File: src/rtl/easyaxi_slv_rd_pkg.sv
// Shared AXI width/encoding macros plus the types used by the EasyAXI read slave.
// The optional range check is enabled with EASYAXI_SLV_RD_DECERR_EN (see easyaxi_slv_rd).
`ifndef EASYAXI_DEFINE_SV
`define EASYAXI_DEFINE_SV
`define AXI_ID_W        4
`define AXI_ADDR_W      32
`define AXI_LEN_W       8
`define AXI_SIZE_W      3
`define AXI_BURST_W     2
`define AXI_DATA_W      32
`define AXI_RESP_W      2
`define AXI_BURST_FIXED 2'b00
`define AXI_BURST_INCR  2'b01
`define AXI_BURST_WRAP  2'b10
`define AXI_SIZE_1B     3'b000
`define AXI_SIZE_2B     3'b001
`define AXI_SIZE_4B     3'b010
`define AXI_SIZE_8B     3'b011
`define AXI_SIZE_16B    3'b100
`define AXI_SIZE_32B    3'b101
`define AXI_SIZE_64B    3'b110
`define AXI_SIZE_128B   3'b111
`define AXI_RESP_OKAY   2'b00
`define AXI_RESP_SLVERR 2'b10
`define AXI_RESP_DECERR 2'b11
`endif

package easyaxi_slv_rd_pkg;

    localparam int ID_W    = `AXI_ID_W;
    localparam int ADDR_W  = `AXI_ADDR_W;
    localparam int LEN_W   = `AXI_LEN_W;
    localparam int SIZE_W  = `AXI_SIZE_W;
    localparam int BURST_W = `AXI_BURST_W;
    localparam int DATA_W  = `AXI_DATA_W;
    localparam int RESP_W  = `AXI_RESP_W;

    typedef enum logic {
        ST_IDLE,
        ST_BURST
    } state_e;

    typedef struct packed {
        logic [ID_W-1:0]    id;
        logic [ADDR_W-1:0]  addr;
        logic [LEN_W-1:0]   len;
        logic [SIZE_W-1:0]  size;
        logic [BURST_W-1:0] burst;
    } ar_req_t;

    // Beat data is the beat address aligned down to the transfer size.
    function automatic logic [DATA_W-1:0] beat_data(input logic [ADDR_W-1:0] addr,
                                                    input logic [SIZE_W-1:0] size);
        logic [ADDR_W-1:0] aligned;
        aligned = addr & ~((ADDR_W'(1) << size) - ADDR_W'(1));
        return DATA_W'(aligned);
    endfunction

endpackage

File: src/rtl/easyaxi_burst_addr.sv
// Combinational AXI beat-address stepper: next address for FIXED/INCR/WRAP plus an
// illegal-burst flag. Shared by the EasyAXI read and write slaves.
module easyaxi_burst_addr
    import easyaxi_slv_rd_pkg::*;
(
    input  logic [ADDR_W-1:0]  cur_addr_i,
    input  logic [LEN_W-1:0]   len_i,
    input  logic [SIZE_W-1:0]  size_i,
    input  logic [BURST_W-1:0] burst_i,
    output logic [ADDR_W-1:0]  next_addr_o,
    output logic               illegal_o
);

    localparam int MAX_SIZE = $clog2(DATA_W / 8);

    logic [ADDR_W-1:0] incr;
    logic [ADDR_W-1:0] incr_addr;
    logic [ADDR_W-1:0] wrap_mask;
    logic              wrap_len_ok;
    logic              reserved;
    logic              oversize;

    // NOTE: every combinational output gets a default before any branch, so no latch is inferred.
    always_comb begin
        incr        = ADDR_W'(1) << size_i;
        incr_addr   = cur_addr_i + incr;
        wrap_mask   = ((ADDR_W'(len_i) + ADDR_W'(1)) * incr) - ADDR_W'(1);
        wrap_len_ok = len_i inside {8'd1, 8'd3, 8'd7, 8'd15};
        reserved    = (burst_i == 2'b11);
        oversize    = (size_i > SIZE_W'(MAX_SIZE));
        illegal_o   = reserved | oversize | ((burst_i == `AXI_BURST_WRAP) & ~wrap_len_ok);
        next_addr_o = incr_addr;
        case (burst_i)
            `AXI_BURST_FIXED: next_addr_o = cur_addr_i;
            `AXI_BURST_WRAP: begin
                // Malformed WRAP lengths fall back to INCR stepping.
                if (wrap_len_ok) begin
                    next_addr_o = (cur_addr_i & ~wrap_mask) | (incr_addr & wrap_mask);
                end
            end
            default: next_addr_o = incr_addr;
        endcase
    end

endmodule

File: src/rtl/easyaxi_slv_rd.sv
// EasyAXI read slave: queues AR requests and returns in-order bursts whose data is the beat address.
// Define EASYAXI_SLV_RD_DECERR_EN to return DECERR/zero data for beats at or above MEM_SIZE.
module easyaxi_slv_rd
    import easyaxi_slv_rd_pkg::*;
#(
    parameter int                OST_DEPTH = 4,
    parameter logic [ADDR_W-1:0] MEM_SIZE  = 'h100
) (
    input  logic               clk,
    input  logic               rst,
    input  logic               axi_slv_arvalid,
    output logic               axi_slv_arready,
    input  logic [ID_W-1:0]    axi_slv_arid,
    input  logic [ADDR_W-1:0]  axi_slv_araddr,
    input  logic [LEN_W-1:0]   axi_slv_arlen,
    input  logic [SIZE_W-1:0]  axi_slv_arsize,
    input  logic [BURST_W-1:0] axi_slv_arburst,
    output logic               axi_slv_rvalid,
    input  logic               axi_slv_rready,
    output logic [ID_W-1:0]    axi_slv_rid,
    output logic [DATA_W-1:0]  axi_slv_rdata,
    output logic [RESP_W-1:0]  axi_slv_rresp,
    output logic               axi_slv_rlast,
    output logic               idle
);

    localparam int PTR_W = $clog2(OST_DEPTH);
    localparam int CNT_W = PTR_W + 1;

    ar_req_t           fifo_q [OST_DEPTH];
    logic [PTR_W-1:0]  wr_ptr_q, rd_ptr_q;
    logic [CNT_W-1:0]  count_q, count_d;
    logic              full_q, avail_q;
    state_e            state_q, state_d;
    ar_req_t           cur_q, cur_d;
    logic [LEN_W-1:0]  beat_cnt_q, beat_cnt_d;
    logic              err_q, err_d;
    logic [DATA_W-1:0] rdata_q, rdata_d;
    logic [RESP_W-1:0] rresp_q, rresp_d;
    logic              rlast_q, rlast_d;

    logic              push, pop;
    ar_req_t           ar_in, head, ba_req;
    logic [ADDR_W-1:0] next_addr, beat_addr;
    logic              illegal, beat_err;
    logic [DATA_W-1:0] beat_rdata;
    logic [RESP_W-1:0] beat_rresp;

    assign ar_in   = '{id: axi_slv_arid, addr: axi_slv_araddr, len: axi_slv_arlen,
                       size: axi_slv_arsize, burst: axi_slv_arburst};
    assign head    = fifo_q[rd_ptr_q];
    assign push    = axi_slv_arvalid & ~full_q;
    // avail_q lags the count by one cycle, giving the two-cycle AR-to-R latency.
    assign pop     = (state_q == ST_IDLE) & avail_q & (count_q != '0);
    assign count_d = count_q + CNT_W'(push) - CNT_W'(pop);

    // In IDLE the stepper evaluates the head entry (legality at pop); in BURST the live beat.
    assign ba_req  = (state_q == ST_IDLE) ? head : cur_q;

    easyaxi_burst_addr u_burst_addr (
        .cur_addr_i  (ba_req.addr),
        .len_i       (ba_req.len),
        .size_i      (ba_req.size),
        .burst_i     (ba_req.burst),
        .next_addr_o (next_addr),
        .illegal_o   (illegal)
    );

    always_comb begin
        beat_addr  = (state_q == ST_IDLE) ? head.addr : next_addr;
        beat_err   = (state_q == ST_IDLE) ? illegal : err_q;
        beat_rdata = beat_data(beat_addr, ba_req.size);
        beat_rresp = beat_err ? `AXI_RESP_SLVERR : `AXI_RESP_OKAY;
`ifdef EASYAXI_SLV_RD_DECERR_EN
        if (beat_addr >= MEM_SIZE) begin
            beat_rresp = `AXI_RESP_DECERR;
            beat_rdata = '0;
        end
`endif
    end

`ifndef EASYAXI_SLV_RD_DECERR_EN
    logic unused_mem_size;
    assign unused_mem_size = ^MEM_SIZE;
`endif

    always_comb begin
        state_d    = state_q;
        cur_d      = cur_q;
        beat_cnt_d = beat_cnt_q;
        err_d      = err_q;
        rdata_d    = rdata_q;
        rresp_d    = rresp_q;
        rlast_d    = rlast_q;
        case (state_q)
            ST_IDLE: begin
                if (pop) begin
                    state_d    = ST_BURST;
                    cur_d      = head;
                    beat_cnt_d = '0;
                    err_d      = illegal;
                    rdata_d    = beat_rdata;
                    rresp_d    = beat_rresp;
                    rlast_d    = (head.len == '0);
                end
            end
            ST_BURST: begin
                if (axi_slv_rready) begin
                    if (beat_cnt_q == cur_q.len) begin
                        state_d = ST_IDLE;
                        rlast_d = 1'b0;
                    end else begin
                        beat_cnt_d = beat_cnt_q + LEN_W'(1);
                        cur_d.addr = next_addr;
                        rdata_d    = beat_rdata;
                        rresp_d    = beat_rresp;
                        rlast_d    = ((beat_cnt_q + LEN_W'(1)) == cur_q.len);
                    end
                end
            end
            default: state_d = ST_IDLE;
        endcase
    end

    // NOTE: queue storage has no reset; count_q alone says which entries are valid.
    always_ff @(posedge clk) begin
        if (push) begin
            fifo_q[wr_ptr_q] <= ar_in;
        end
    end

    // NOTE: all sequential state uses non-blocking assignments so every register samples pre-edge values.
    always_ff @(posedge clk) begin
        if (rst) begin
            wr_ptr_q   <= '0;
            rd_ptr_q   <= '0;
            count_q    <= '0;
            full_q     <= 1'b0;
            avail_q    <= 1'b0;
            state_q    <= ST_IDLE;
            cur_q      <= '0;
            beat_cnt_q <= '0;
            err_q      <= 1'b0;
            rdata_q    <= '0;
            rresp_q    <= `AXI_RESP_OKAY;
            rlast_q    <= 1'b0;
        end else begin
            if (push) wr_ptr_q <= wr_ptr_q + PTR_W'(1);
            if (pop)  rd_ptr_q <= rd_ptr_q + PTR_W'(1);
            count_q    <= count_d;
            full_q     <= (count_d == CNT_W'(OST_DEPTH));
            avail_q    <= (count_q != '0);
            state_q    <= state_d;
            cur_q      <= cur_d;
            beat_cnt_q <= beat_cnt_d;
            err_q      <= err_d;
            rdata_q    <= rdata_d;
            rresp_q    <= rresp_d;
            rlast_q    <= rlast_d;
        end
    end

    assign axi_slv_arready = ~full_q;
    assign axi_slv_rvalid  = (state_q == ST_BURST);
    assign axi_slv_rid     = cur_q.id;
    assign axi_slv_rdata   = rdata_q;
    assign axi_slv_rresp   = rresp_q;
    assign axi_slv_rlast   = rlast_q;
    assign idle            = (state_q == ST_IDLE) && (count_q == '0);

endmodule

File: config.mk
export PLATFORM = asap7
export DESIGN_NAME = easyaxi_slv_rd
export DESIGN_NICKNAME = d
export VERILOG_FILES = /design/src/rtl/easyaxi_slv_rd_pkg.sv /design/src/rtl/easyaxi_burst_addr.sv /design/src/rtl/easyaxi_slv_rd.sv
export SDC_FILE = /design/constraint.sdc
export NUM_CORES = 1
export LEC_CHECK = 0
export BUFFER_PORTS_ARGS = -buffer_cell BUFx2_ASAP7_75t_R
export CORE_MARGIN = 2.5
export CORE_UTILIZATION = 54
export CORNER = TC
export DETAILED_ROUTE_END_ITERATION = 6
export PLACE_DENSITY = 0.81
export SLEW_MARGIN = 0
export SYNTH_ARGS = -nofsm -noshare
export SYNTH_HDL_FRONTEND = slang
export SYNTH_SLANG_ARGS = --single-unit
export TNS_END_PERCENT = 10
File: constraint.sdc
# times in ps, capacitances in fF
create_clock -name clk -period 1130 [get_ports clk]
set_input_delay 113 -clock clk [delete_from_list [all_inputs] [get_ports clk]]
set_output_delay 113 -clock clk [all_outputs]
set_load 2 [all_outputs]
==> out/qor.csv, run 1 <==
stage,metric,value,unit
status,outcome,finished clean,
critical_path,Crit. End Element,flop,
clock_tree,CTS Sinks,300,
detailed_routing,via count,17091,
detailed_routing,Remaining DRCs,0,
critical_path,Worst Setup Path Type,flop to flop,
yosys,post-synth cell types,47,
clock_tree,CTS buffer count,17,
grt,total track usage,8.33,%
detailed_routing,First-pass DRT Iterations,4,
floorplanning,Die Area,695,sq um
finish,share of cells above drive strength 1,27.6,%
place,I/O Buffers,93,
sta,Final setup viols,0,
floorplanning,Core Box Area,448,sq um
critical_path,FF-to-FF path depth,18,
critical_path,Critical Path Most Common Cell,AO21x1,
clock_tree,clock slew at reported path FFs,19,ps
detailed_routing,Routed Antenna Nets,0,
clock_tree,Root Buffer,BUFx8,
yosys,yosys warns,1,
clock_tree,CTS max path bufs,3,
clock_tree,H-tree levels,1,
critical_path,Critical Path AT,1058,ps
worst_hold_path,hold path endpoint,fifo_q[1][12],
floorplanning,Die H,26.4,um
finish,antenna cells,0,
yosys,Synth Area per Inst,0.124,sq um
critical_path,"slowest stage delay, CP",121,ps
sta,f_max,1.01,GHz
place,routability cong.,0.582,
yosys,sequential area share after synthesis,35.5,%
sta,final cycle utilization of the critical path,87.8,%
critical_path,worst path required time,1196,ps
yosys,cells after synthesis,1991,
grt,vias in the first global route,15465,
critical_path,"Slowest-stage cell, CP",DFFHQNx3,
grt,global route total overflow,0,
critical_path,r2r setup slk,138,ps
sta,RSZ-0062 raised after global routing,false,
yosys,Syn Std Cell Area,246,sq um
sta,Slew headroom,22.0,%
yosys,Synth Flop Type,DFFHQNx1,
finish,most frequent cells in the layout,"298 x DFFHQNx1, 297 x AO21x1, 230 x NOR2x1",
clock_tree,postcts setup bufs,0,
sta,Final Hold Fails,0,
clock_tree,hold buffer count at CTS,0,
clock_tree,CTS tree,done,
detailed_routing,Routed wire per std cell,2.34,um
run,Max Cap Viol,0,
yosys,Yosys reg bits,300,
sta,Fin Setup TNS,0,ps
sta,fin crit period,992,ps
yosys,ys async rst share,0,%
sta,Worst-Margin Slew,250,ps
finish,fill cell count,2280,
grt,largest net degree at the start of global routing,72,
yosys,syn nets,2049,
floorplanning,Initial Utilization,55.0,%
grt,global-route wire length before repair,7.85,mm
finish,"commonest non-fill, non-tap cell in the layout",DFFHQNx1,
detailed_routing,WL final,5.01,mm
floorplanning,die extent in x,26.4,um
finish,"Area growth, synth to finish",3.33,%
critical_path,crit path cell chain,"INVx3, AO21x1, AO221x1, AND3x1, AND4x1, OR3x1, AOI221x1, NAND3x1, AO21x1, XNOR2x2, FAx1, INVx1, NAND2x1, OAI22x1, OR5x1, AO21x1, OA211x2, AOI211x1",
detailed_routing,Via-to-Cell Ratio,7.99,
critical_path,CP Launch Type,flop,
finish,NumNets Final,2030,
worst_hold_path,HP Class,input port to flop,
floorplanning,Cell Rows,78,
place,DP Wirelength,3.52,mm
critical_path,r2r endpoint,axi_slv_rdata[9],
clock_tree,CTS resizes,0,
floorplanning,# IOs,95,
detailed_routing,DR iter-0 viols,389,
worst_hold_path,Hold Crit Depth,2,
critical_path,CP Max Fanout,43,
worst_hold_path,Hold Crit Start,axi_slv_arlen[7],
sta,Slew Limit Fails,0,
sta,skew final,10.5,ps
clock_tree,clock insertion delay at the later pin of the skew report,89,ps
[cells in the mapped netlist, drive strengths merged, types with 4 or more instances]
master  number  area [sq um]
AND4        23          2.35
AOI22        5         0.729
MAJ          6         0.787
OA21        76          7.76
AOI21       20          2.33
OR2         25          2.19
OA211      117          13.6
AO21       297          26.0
AOI211      12          2.10
AO222        4         0.700
AOI221      15          3.06
OAI21       32          3.73
INV        183          8.05
AO32        25          2.92
OR4         12          1.22
AND2        99          8.72
NOR2       230          20.1
AND3        44          3.85
DFFHQN     300          87.5
NAND2      140          12.2
BUF        149          11.6
NAND3        5         0.802
OA31         8          1.75
XOR2        15          2.41
AO211        4         0.933
FA           5          1.02
XNOR2       44          7.10
OR5          6         0.700
AO221       15          2.19
OAI22        7          1.02
OR3         53          4.64
[logic make-up after synthesis]
kind of cell,synth area share (%)
AO/OA/AOI/OAI,28.5
XOR/XNOR,3.86
adder cells (fa/ha/maj),0.734
buffers and inverters,7.99
flip-flops,35.5
other,0.0177
AND/OR/NAND/NOR,23.4
[worst max-delay path: cells and delay by family, from the launching register on]
family | cells | cell delay (ps)
AO/OA/AOI/OAI | 8 | 265
XOR/XNOR | 1 | 43
adder cells (fa/ha/maj) | 1 | 110
buffers and inverters | 2 | 103
flip-flops | 1 | 121
AND/OR/NAND/NOR | 6 | 302
[registers in the layout, indices dropped and copies added (netlist names), named ones only]
name,count
avail_q,1
rd_ptr_q,2
wr_ptr_q,2
beat_cnt_q,8
axi_slv_rlast,1
full_q,1
axi_slv_rid,4
fifo_q,196
axi_slv_rvalid,1
count_q,3
cur_q,45
axi_slv_rresp,1
axi_slv_rdata,32
err_q,1
[layer usage]
layer	vias to the layer above	GRT usage, %	wire, um	share of wire [%]
M4	112	2.35	615	12
M2	9251	19.3	1860	37
M5	2	1.52	131	2.6
M3	989	17.1	2400	48
M6	0	0	0	0
M1	6737	-	-	-
M7	-	0	0	0
[area by class of cell]
type	count	area, sq um	share of cell area (%)
inverters	183	8.06	3.17
multi-input cells	1358	139	54.7
repair buffers	111	8.70	3.42
clock inverters	4	0.350	0.137
well taps	156	4.55	1.79
clock buffers	25	6.18	2.43
tie cells	1	0.0437	0.0172
flip-flops and latches	300	87.5	34.4
[worst max-delay path by stage]
| stage | slack, ps | from | cells past startpoint | end |
|---|---|---|---|---|
| 2_1_floorplan | 289 | flop | 27 | axi_slv_rdata[7] |
| 3_3_place_gp | 189 | flop | 18 | axi_slv_rdata[9] |
| 3_5_place_dp | 172 | flop | 18 | cur_q[22] |
| 4_1_cts | 165 | flop | 18 | axi_slv_rdata[9] |
| 5_1_grt | 110 | flop | 18 | axi_slv_rdata[9] |
| 6_report | 138 | flop | 18 | axi_slv_rdata[9] |
[through the flow]
stage	instances	cell area, sq um	hold WS, ps	worst slack (ps)	utilization (%)
floorplan	1991	246	50.4	289	-
global placement	2108	248	51.6	189	55.3
detailed placement	2108	248	52.3	172	55.3
CTS	2137	254	47.6	165	56.7
global route	2138	255	44.1	110	56.8
finish	2138	255	50.0	138	56.8
Power of run 1 is not shown: default switching activity piles up to over one toggle a cycle in this logic, so the estimate is an artifact.
==> run 2, diff against run 1 <==
--- a/config.mk
+++ b/config.mk
@@ -6,11 +6,13 @@
 export NUM_CORES = 1
 export LEC_CHECK = 0
 export BUFFER_PORTS_ARGS = -buffer_cell BUFx2_ASAP7_75t_R
+export CORE_ASPECT_RATIO = 0.7
 export CORE_MARGIN = 2.5
 export CORE_UTILIZATION = 54
 export CORNER = TC
 export DETAILED_ROUTE_END_ITERATION = 6
 export PLACE_DENSITY = 0.81
+export RECOVER_POWER = 25
 export SLEW_MARGIN = 0
 export SYNTH_ARGS = -nofsm -noshare
 export SYNTH_HDL_FRONTEND = slang
==> run 2 against run 1 <==
The run now ends with slew limit unresolved. Cell count is 0.23% higher. Largest cell class unchanged. Global-route usage grew 0.42 points. Critical path type unchanged. Count of clock-buffer cells in the layout did not move. Sequential share of layout area is essentially flat.
==> out/qor.csv, run 2 (same netlist as run 1, synthesis figures left out) <==
stage,metric,value,unit,change
status,outcome,finished with violations,,
status,violated checks,slew limit,,
floorplanning,die extent in x,30.5,um,+16%
clock_tree,CTS max path bufs,3,,unchanged
detailed_routing,M4 wire len,902,um,+47%
clock_tree,postcts setup bufs,0,,unchanged
grt,vias in the first global route,15232,,-1.5%
worst_hold_path,hold path endpoint,fifo_q[0][15],,
grt,global-route wire length before repair,8.14,mm,+3.6%
finish,NumNets Final,2028,,-0.099%
floorplanning,Core Box Area,447,sq um,-0.17%
sta,skew final,9.60,ps,-0.873 ps
critical_path,CP Max Fanout,29,,-33%
finish,max reg flops,196,,unchanged
floorplanning,# IOs,95,,unchanged
clock_tree,clock slew at reported path FFs,23,ps,+4 ps
grt,total track usage,8.75,%,+0.42 points
floorplanning,Cell Rows,65,,-17%
detailed_routing,M2 Wirelength,2.13,mm,+15%
clock_tree,hold buffer count at CTS,0,,unchanged
clock_tree,CTS resizes,0,,unchanged
critical_path,crit path cell chain,"INVx2, AND2x2, AO221x1, OR4x1, XNOR2x1, OA211x2, AOI221x1, XNOR2x2, OA33x2, INVx1, FAx1, INVx1, NAND2x1, OAI22x1, OR5x1, AO21x1, OA211x2, AOI211x1",,
floorplanning,Initial Utilization,55.1,%,+0.093 points
place,I/O Buffers,93,,unchanged
finish,fill cell count,2213,,-2.9%
finish,FF/Latch Area,87.5,sq um,unchanged
clock_tree,clock insertion delay at the later pin of the skew report,89,ps,about the same
detailed_routing,DR iter-0 viols,473,,+22%
sta,Final Hold Fails,0,,unchanged
sta,RSZ-0062 raised after global routing,false,,
detailed_routing,Remaining DRCs,0,,unchanged
worst_hold_path,Hold Crit Start,axi_slv_araddr[2],,
finish,share of cells above drive strength 1,27.6,%,-0.073 points
sta,Fin Setup TNS,0,ps,unchanged
sta,Slew Limit Fails,256,,+256
grt,largest net degree at the start of global routing,159,,+120%
finish,area occupied by multi-input gates,139,sq um,unchanged
finish,most frequent cells in the layout,"298 x DFFHQNx1, 297 x AO21x1, 230 x NOR2x1",,
detailed_routing,WL final,5.33,mm,+6.3%
critical_path,worst path required time,1197,ps,about the same
grt,global route total overflow,0,,unchanged
detailed_routing,DR WL M3,2.18,mm,-9.4%
clock_tree,CTS buffer count,16,,-1
critical_path,Worst Setup Path Type,flop to flop,,
sta,Final setup viols,0,,unchanged
sta,f_max,1.02,GHz,+0.93%
detailed_routing,First-pass DRT Iterations,4,,unchanged
critical_path,Critical Path AT,1050,ps,-8 ps
sta,Slew headroom,-45.2,%,-67 points
sta,Worst-Margin Slew,465,ps,+215 ps
critical_path,r2r endpoint,axi_slv_rdata[9],,
critical_path,r2r setup slk,147,ps,+9 ps
critical_path,"slowest stage delay, CP",115,ps,-6 ps
clock_tree,CTS Sinks,300,,unchanged
place,routability cong.,0.605,,+3.9%
critical_path,CP Launch Type,flop,,
finish,Top reg by flops,fifo_q,,
critical_path,Crit. End Element,flop,,
detailed_routing,Routed Antenna Nets,0,,unchanged
detailed_routing,Routed wire per std cell,2.49,um,+6.1%
critical_path,RR Startpoint,axi_slv_rvalid,,
finish,"Area growth, synth to finish",3.29,%,about the same
critical_path,FF-to-FF path depth,18,,unchanged
worst_hold_path,Hold Crit Depth,2,,unchanged
finish,antenna cells,0,,unchanged
run,Max Cap Viol,0,,unchanged
sta,fin crit period,983,ps,-9.17 ps
finish,"commonest non-fill, non-tap cell in the layout",DFFHQNx1,,
detailed_routing,via count,17534,,+2.6%
critical_path,"Slowest-stage cell, CP",DFFHQNx2,,
detailed_routing,Via-to-Cell Ratio,8.18,,+2.4%
sta,final cycle utilization of the critical path,87.0,%,-0.81 points
worst_hold_path,HP Class,input port to flop,,
place,DP Wirelength,3.83,mm,+8.8%
clock_tree,CTS tree,done,,
clock_tree,Root Buffer,BUFx8,,
clock_tree,H-tree levels,1,,unchanged
floorplanning,Die Area,698,sq um,+0.49%
floorplanning,Die H,22.9,um,-13%
==> run 2: cell type report <==
type | count | area share [%]
Clock buffer | 25 | 2.40
Inverter | 183 | 3.17
Tie cell | 1 | 0.0172
Timing Repair Buffer | 110 | 3.26
Multi-Input combinational cell | 1358 | 54.7
Sequential cell | 300 | 34.4
Tap cell | 163 | 1.87
Clock inverter | 3 | 0.206
==> run 2: stage by stage <==
step	setup slack, ps	cell area, sq um	util, %	hold WS [ps]	cells
4_1_cts	163	255	56.9	46.4	2143
5_1_grt	125	255	56.9	43.5	2143
2_1_floorplan	289	246	-	50.4	1991
3_3_place_gp	193	248	55.4	52.3	2115
6_report	147	255	56.9	47.2	2143
3_5_place_dp	173	248	55.4	52.6	2115
==> run 2: routing by layer <==
metal / vias to the layer above / global-route usage [%]
M1: 6736 / -
M2: 9382 / 22.8
M3: 1321 / 14.8
M4: 93 / 4.10
M5: 2 / 1.22
M6: 0 / 0
M7: - / 0
==> run 2: worst max path at each step <==
stage | endpoint | startpoint | slack, ps
floorplan | axi_slv_rdata[7] | flop | 289
global placement | axi_slv_rdata[9] | axi_slv_rvalid | 193
detailed placement | axi_slv_rdata[9] | axi_slv_rvalid | 173
CTS | axi_slv_rdata[9] | axi_slv_rvalid | 163
global route | axi_slv_rdata[9] | axi_slv_rvalid | 125
finish | axi_slv_rdata[9] | axi_slv_rvalid | 147
==> run 2: critical path: cells and delay by family, from the launching register on <==
kind                       cells  cell delay, ps
xor gates and xnor gates       2             104
DFF                            1             115
AOI/OAI and AO/OA              8             299
adders and majority gates      1             110
buffers and inverters          3             138
and+or+nand+nor                4             185
Power of run 2 is left out for the same reason.
==> run 3, diff against run 2 <==
--- a/config.mk
+++ b/config.mk
@@ -11,7 +11,7 @@
 export CORE_UTILIZATION = 54
 export CORNER = TC
 export DETAILED_ROUTE_END_ITERATION = 6
-export PLACE_DENSITY = 0.81
+export PLACE_DENSITY = 0.74
 export RECOVER_POWER = 25
 export SLEW_MARGIN = 0
 export SYNTH_ARGS = -nofsm -noshare
==> constraint.sdc (replaced) <==
# times in ps, capacitances in fF
create_clock -name clk -period 1130 [get_ports clk]
set_input_delay 226 -clock clk [delete_from_list [all_inputs] [get_ports clk]]
set_output_delay 226 -clock clk [all_outputs]
set_load 2 [all_outputs]
==> run 3 against run 2 <==
Largest cell class unchanged. Via count is 0.28% higher. Global-route usage up 0.19 points. Cell count about the same. First-iteration DRC count increased by 3.0%. Die area stayed put. The flow still finishes with violations (slew limit).
==> out/qor.csv, run 3 (same netlist as run 1, synthesis figures left out) <==
stage,metric,value,unit,change
clock_tree,clock slew at reported path FFs,17,ps,-6 ps
sta,fin crit period,955,ps,-27.7 ps
critical_path,"slowest stage delay, CP",107,ps,-8 ps
detailed_routing,WL final,5.40,mm,+1.4%
finish,share of cells above drive strength 1,27.5,%,-0.12 points
status,outcome,finished with violations,,
status,violated checks,slew limit,,
finish,max reg flops,196,,unchanged
clock_tree,CTS resizes,0,,unchanged
sta,f_max,1.05,GHz,+2.9%
critical_path,r2r endpoint,axi_slv_rdata[9],,
critical_path,Critical Path Most Common Cell,AO21x1,,
sta,final cycle utilization of the critical path,84.5,%,-2.5 points
finish,"Area growth, synth to finish",3.53,%,
clock_tree,CTS Sinks,300,,unchanged
critical_path,crit path cell chain,"BUFx6f, AND2x2, AO21x1, AO221x1, AND3x1, AND4x1, OR3x1, AOI221x1, NAND3x1, AO21x1, XNOR2x2, FAx1, INVx1, NAND2x1, OAI22x1, OR5x1, AO21x1, OA211x2, AOI211x1",,
finish,FF/Latch Area,87.5,sq um,unchanged
clock_tree,CTS buffer count,17,,+1
clock_tree,CTS max path bufs,3,,unchanged
finish,"commonest non-fill, non-tap cell in the layout",DFFHQNx1,,
critical_path,"Slowest-stage cell, CP",FAx1,,
sta,Worst-Margin Slew,409,ps,-55.8 ps
critical_path,Critical Path AT,1023,ps,-26 ps
finish,most frequent cells in the layout,"298 x DFFHQNx1, 297 x AO21x1, 230 x NOR2x1",,
detailed_routing,Routed wire per std cell,2.52,um,+1.5%
sta,Final Hold Fails,0,,unchanged
finish,Top reg by flops,fifo_q,,
detailed_routing,Routed Antenna Nets,0,,unchanged
finish,area occupied by multi-input gates,139,sq um,unchanged
floorplanning,die extent in x,30.5,um,unchanged
grt,largest net degree at the start of global routing,85,,-47%
critical_path,FF-to-FF path depth,19,,+1
finish,NumNets Final,2027,,-0.049%
place,I/O Buffers,93,,unchanged
critical_path,Worst Setup Path Type,flop to flop,,
floorplanning,Die Area,698,sq um,unchanged
critical_path,CP Launch Type,flop,,
critical_path,Crit. End Element,flop,,
sta,Fin Setup TNS,0,ps,unchanged
sta,skew final,10.4,ps,+0.823 ps
place,DP Wirelength,3.79,mm,-1.0%
clock_tree,clock insertion delay at the later pin of the skew report,92,ps,+3 ps
worst_hold_path,HP Class,flop to flop,,
detailed_routing,Remaining DRCs,0,,unchanged
grt,vias in the first global route,15214,,-0.12%
sta,Slew headroom,-27.8,%,+17 points
worst_hold_path,Hold Crit Depth,1,,-1
critical_path,r2r setup slk,175,ps,+28 ps
grt,total track usage,8.94,%,+0.19 points
detailed_routing,via count,17583,,+0.28%
clock_tree,Root Buffer,BUFx8,,
floorplanning,Initial Utilization,55.1,%,unchanged
finish,fill cell count,2335,,+5.5%
floorplanning,Core Box Area,447,sq um,unchanged
worst_hold_path,hold path endpoint,axi_slv_rdata[29],,
detailed_routing,First-pass DRT Iterations,4,,unchanged
sta,RSZ-0062 raised after global routing,false,,
place,routability cong.,0.584,,-3.5%
critical_path,CP Max Fanout,83,,+190%
critical_path,worst path required time,1198,ps,+2 ps
clock_tree,H-tree levels,1,,unchanged
sta,Slew Limit Fails,85,,-67%
detailed_routing,Via-to-Cell Ratio,8.21,,+0.37%
grt,global-route wire length before repair,8.27,mm,+1.6%
grt,global route total overflow,0,,unchanged
sta,Final setup viols,0,,unchanged
clock_tree,postcts setup bufs,0,,unchanged
finish,antenna cells,0,,unchanged
clock_tree,CTS tree,done,,
floorplanning,# IOs,95,,unchanged
clock_tree,hold buffer count at CTS,0,,unchanged
floorplanning,Die H,22.9,um,unchanged
floorplanning,Cell Rows,65,,unchanged
worst_hold_path,Hold Crit Start,axi_slv_rdata[29],,
detailed_routing,DR iter-0 viols,487,,+3.0%
run,Max Cap Viol,0,,unchanged
run 3: cell types whose count changed in the layout (fill, tap and decap cells not counted), moves of 2 or more:
cell	previous run	this run
BUFx10	3	1
BUFx3	11	8
BUFx2	101	98
BUFx6f	0	3
CKINVDCx5p33	0	2
run 3: area by class of cell:
| class | count | area share [%] |
|---|---|---|
| Timing Repair Buffer | 108 | 3.22 |
| Inverter | 183 | 3.15 |
| Multi-Input combinational cell | 1358 | 54.6 |
| Clock buffer | 22 | 2.34 |
| Sequential cell | 300 | 34.3 |
| Tie cell | 1 | 0.0171 |
| Tap cell | 163 | 1.86 |
| Clock inverter | 6 | 0.537 |
run 3: worst max-delay path by stage:
stage                     start               end  slack, ps  cells after the start
after floorplan            flop  axi_slv_rdata[7]        289                     27
after global routing       flop  axi_slv_rdata[9]        140                     19
final                      flop  axi_slv_rdata[9]        175                     19
after global placement     flop         cur_q[22]        192                     19
after detailed placement   flop         cur_q[22]        184                     19
after CTS                  flop  axi_slv_rdata[9]        174                     19
run 3: routing by layer:
metal	vias up	routed length (um)	GRT usage, %
M1	6731	-	-
M2	9561	2330	24.1
M3	1179	2240	15.4
M4	112	683	2.59
M5	0	145	1.56
M6	0	0	0
M7	-	0	0
run 3: per-stage QoR:
step           std cells  hold WS (ps)  area [sq um]  utilization (%)  setup slack (ps)
2_1_floorplan       1991          50.4           246                -               289
3_3_place_gp        2113          52.1           248             55.4               192
3_5_place_dp        2113          52.4           248             55.4               184
4_1_cts             2141          52.4           255             57.1               174
5_1_grt             2141          53.9           255             57.0               140
6_report            2141          51.7           255             57.0               175
run 3: worst max-delay path: cells and delay by family, from the launching register on:
family	cells	cell delay [ps]
AND/OR/NAND/NOR	7	341
adder cells (fa/ha/maj)	1	107
AO/OA/AOI/OAI	8	243
buffers and inverters	2	91
flip-flops	1	98
XOR/XNOR	1	43
Power of run 3 is left out for the same reason.
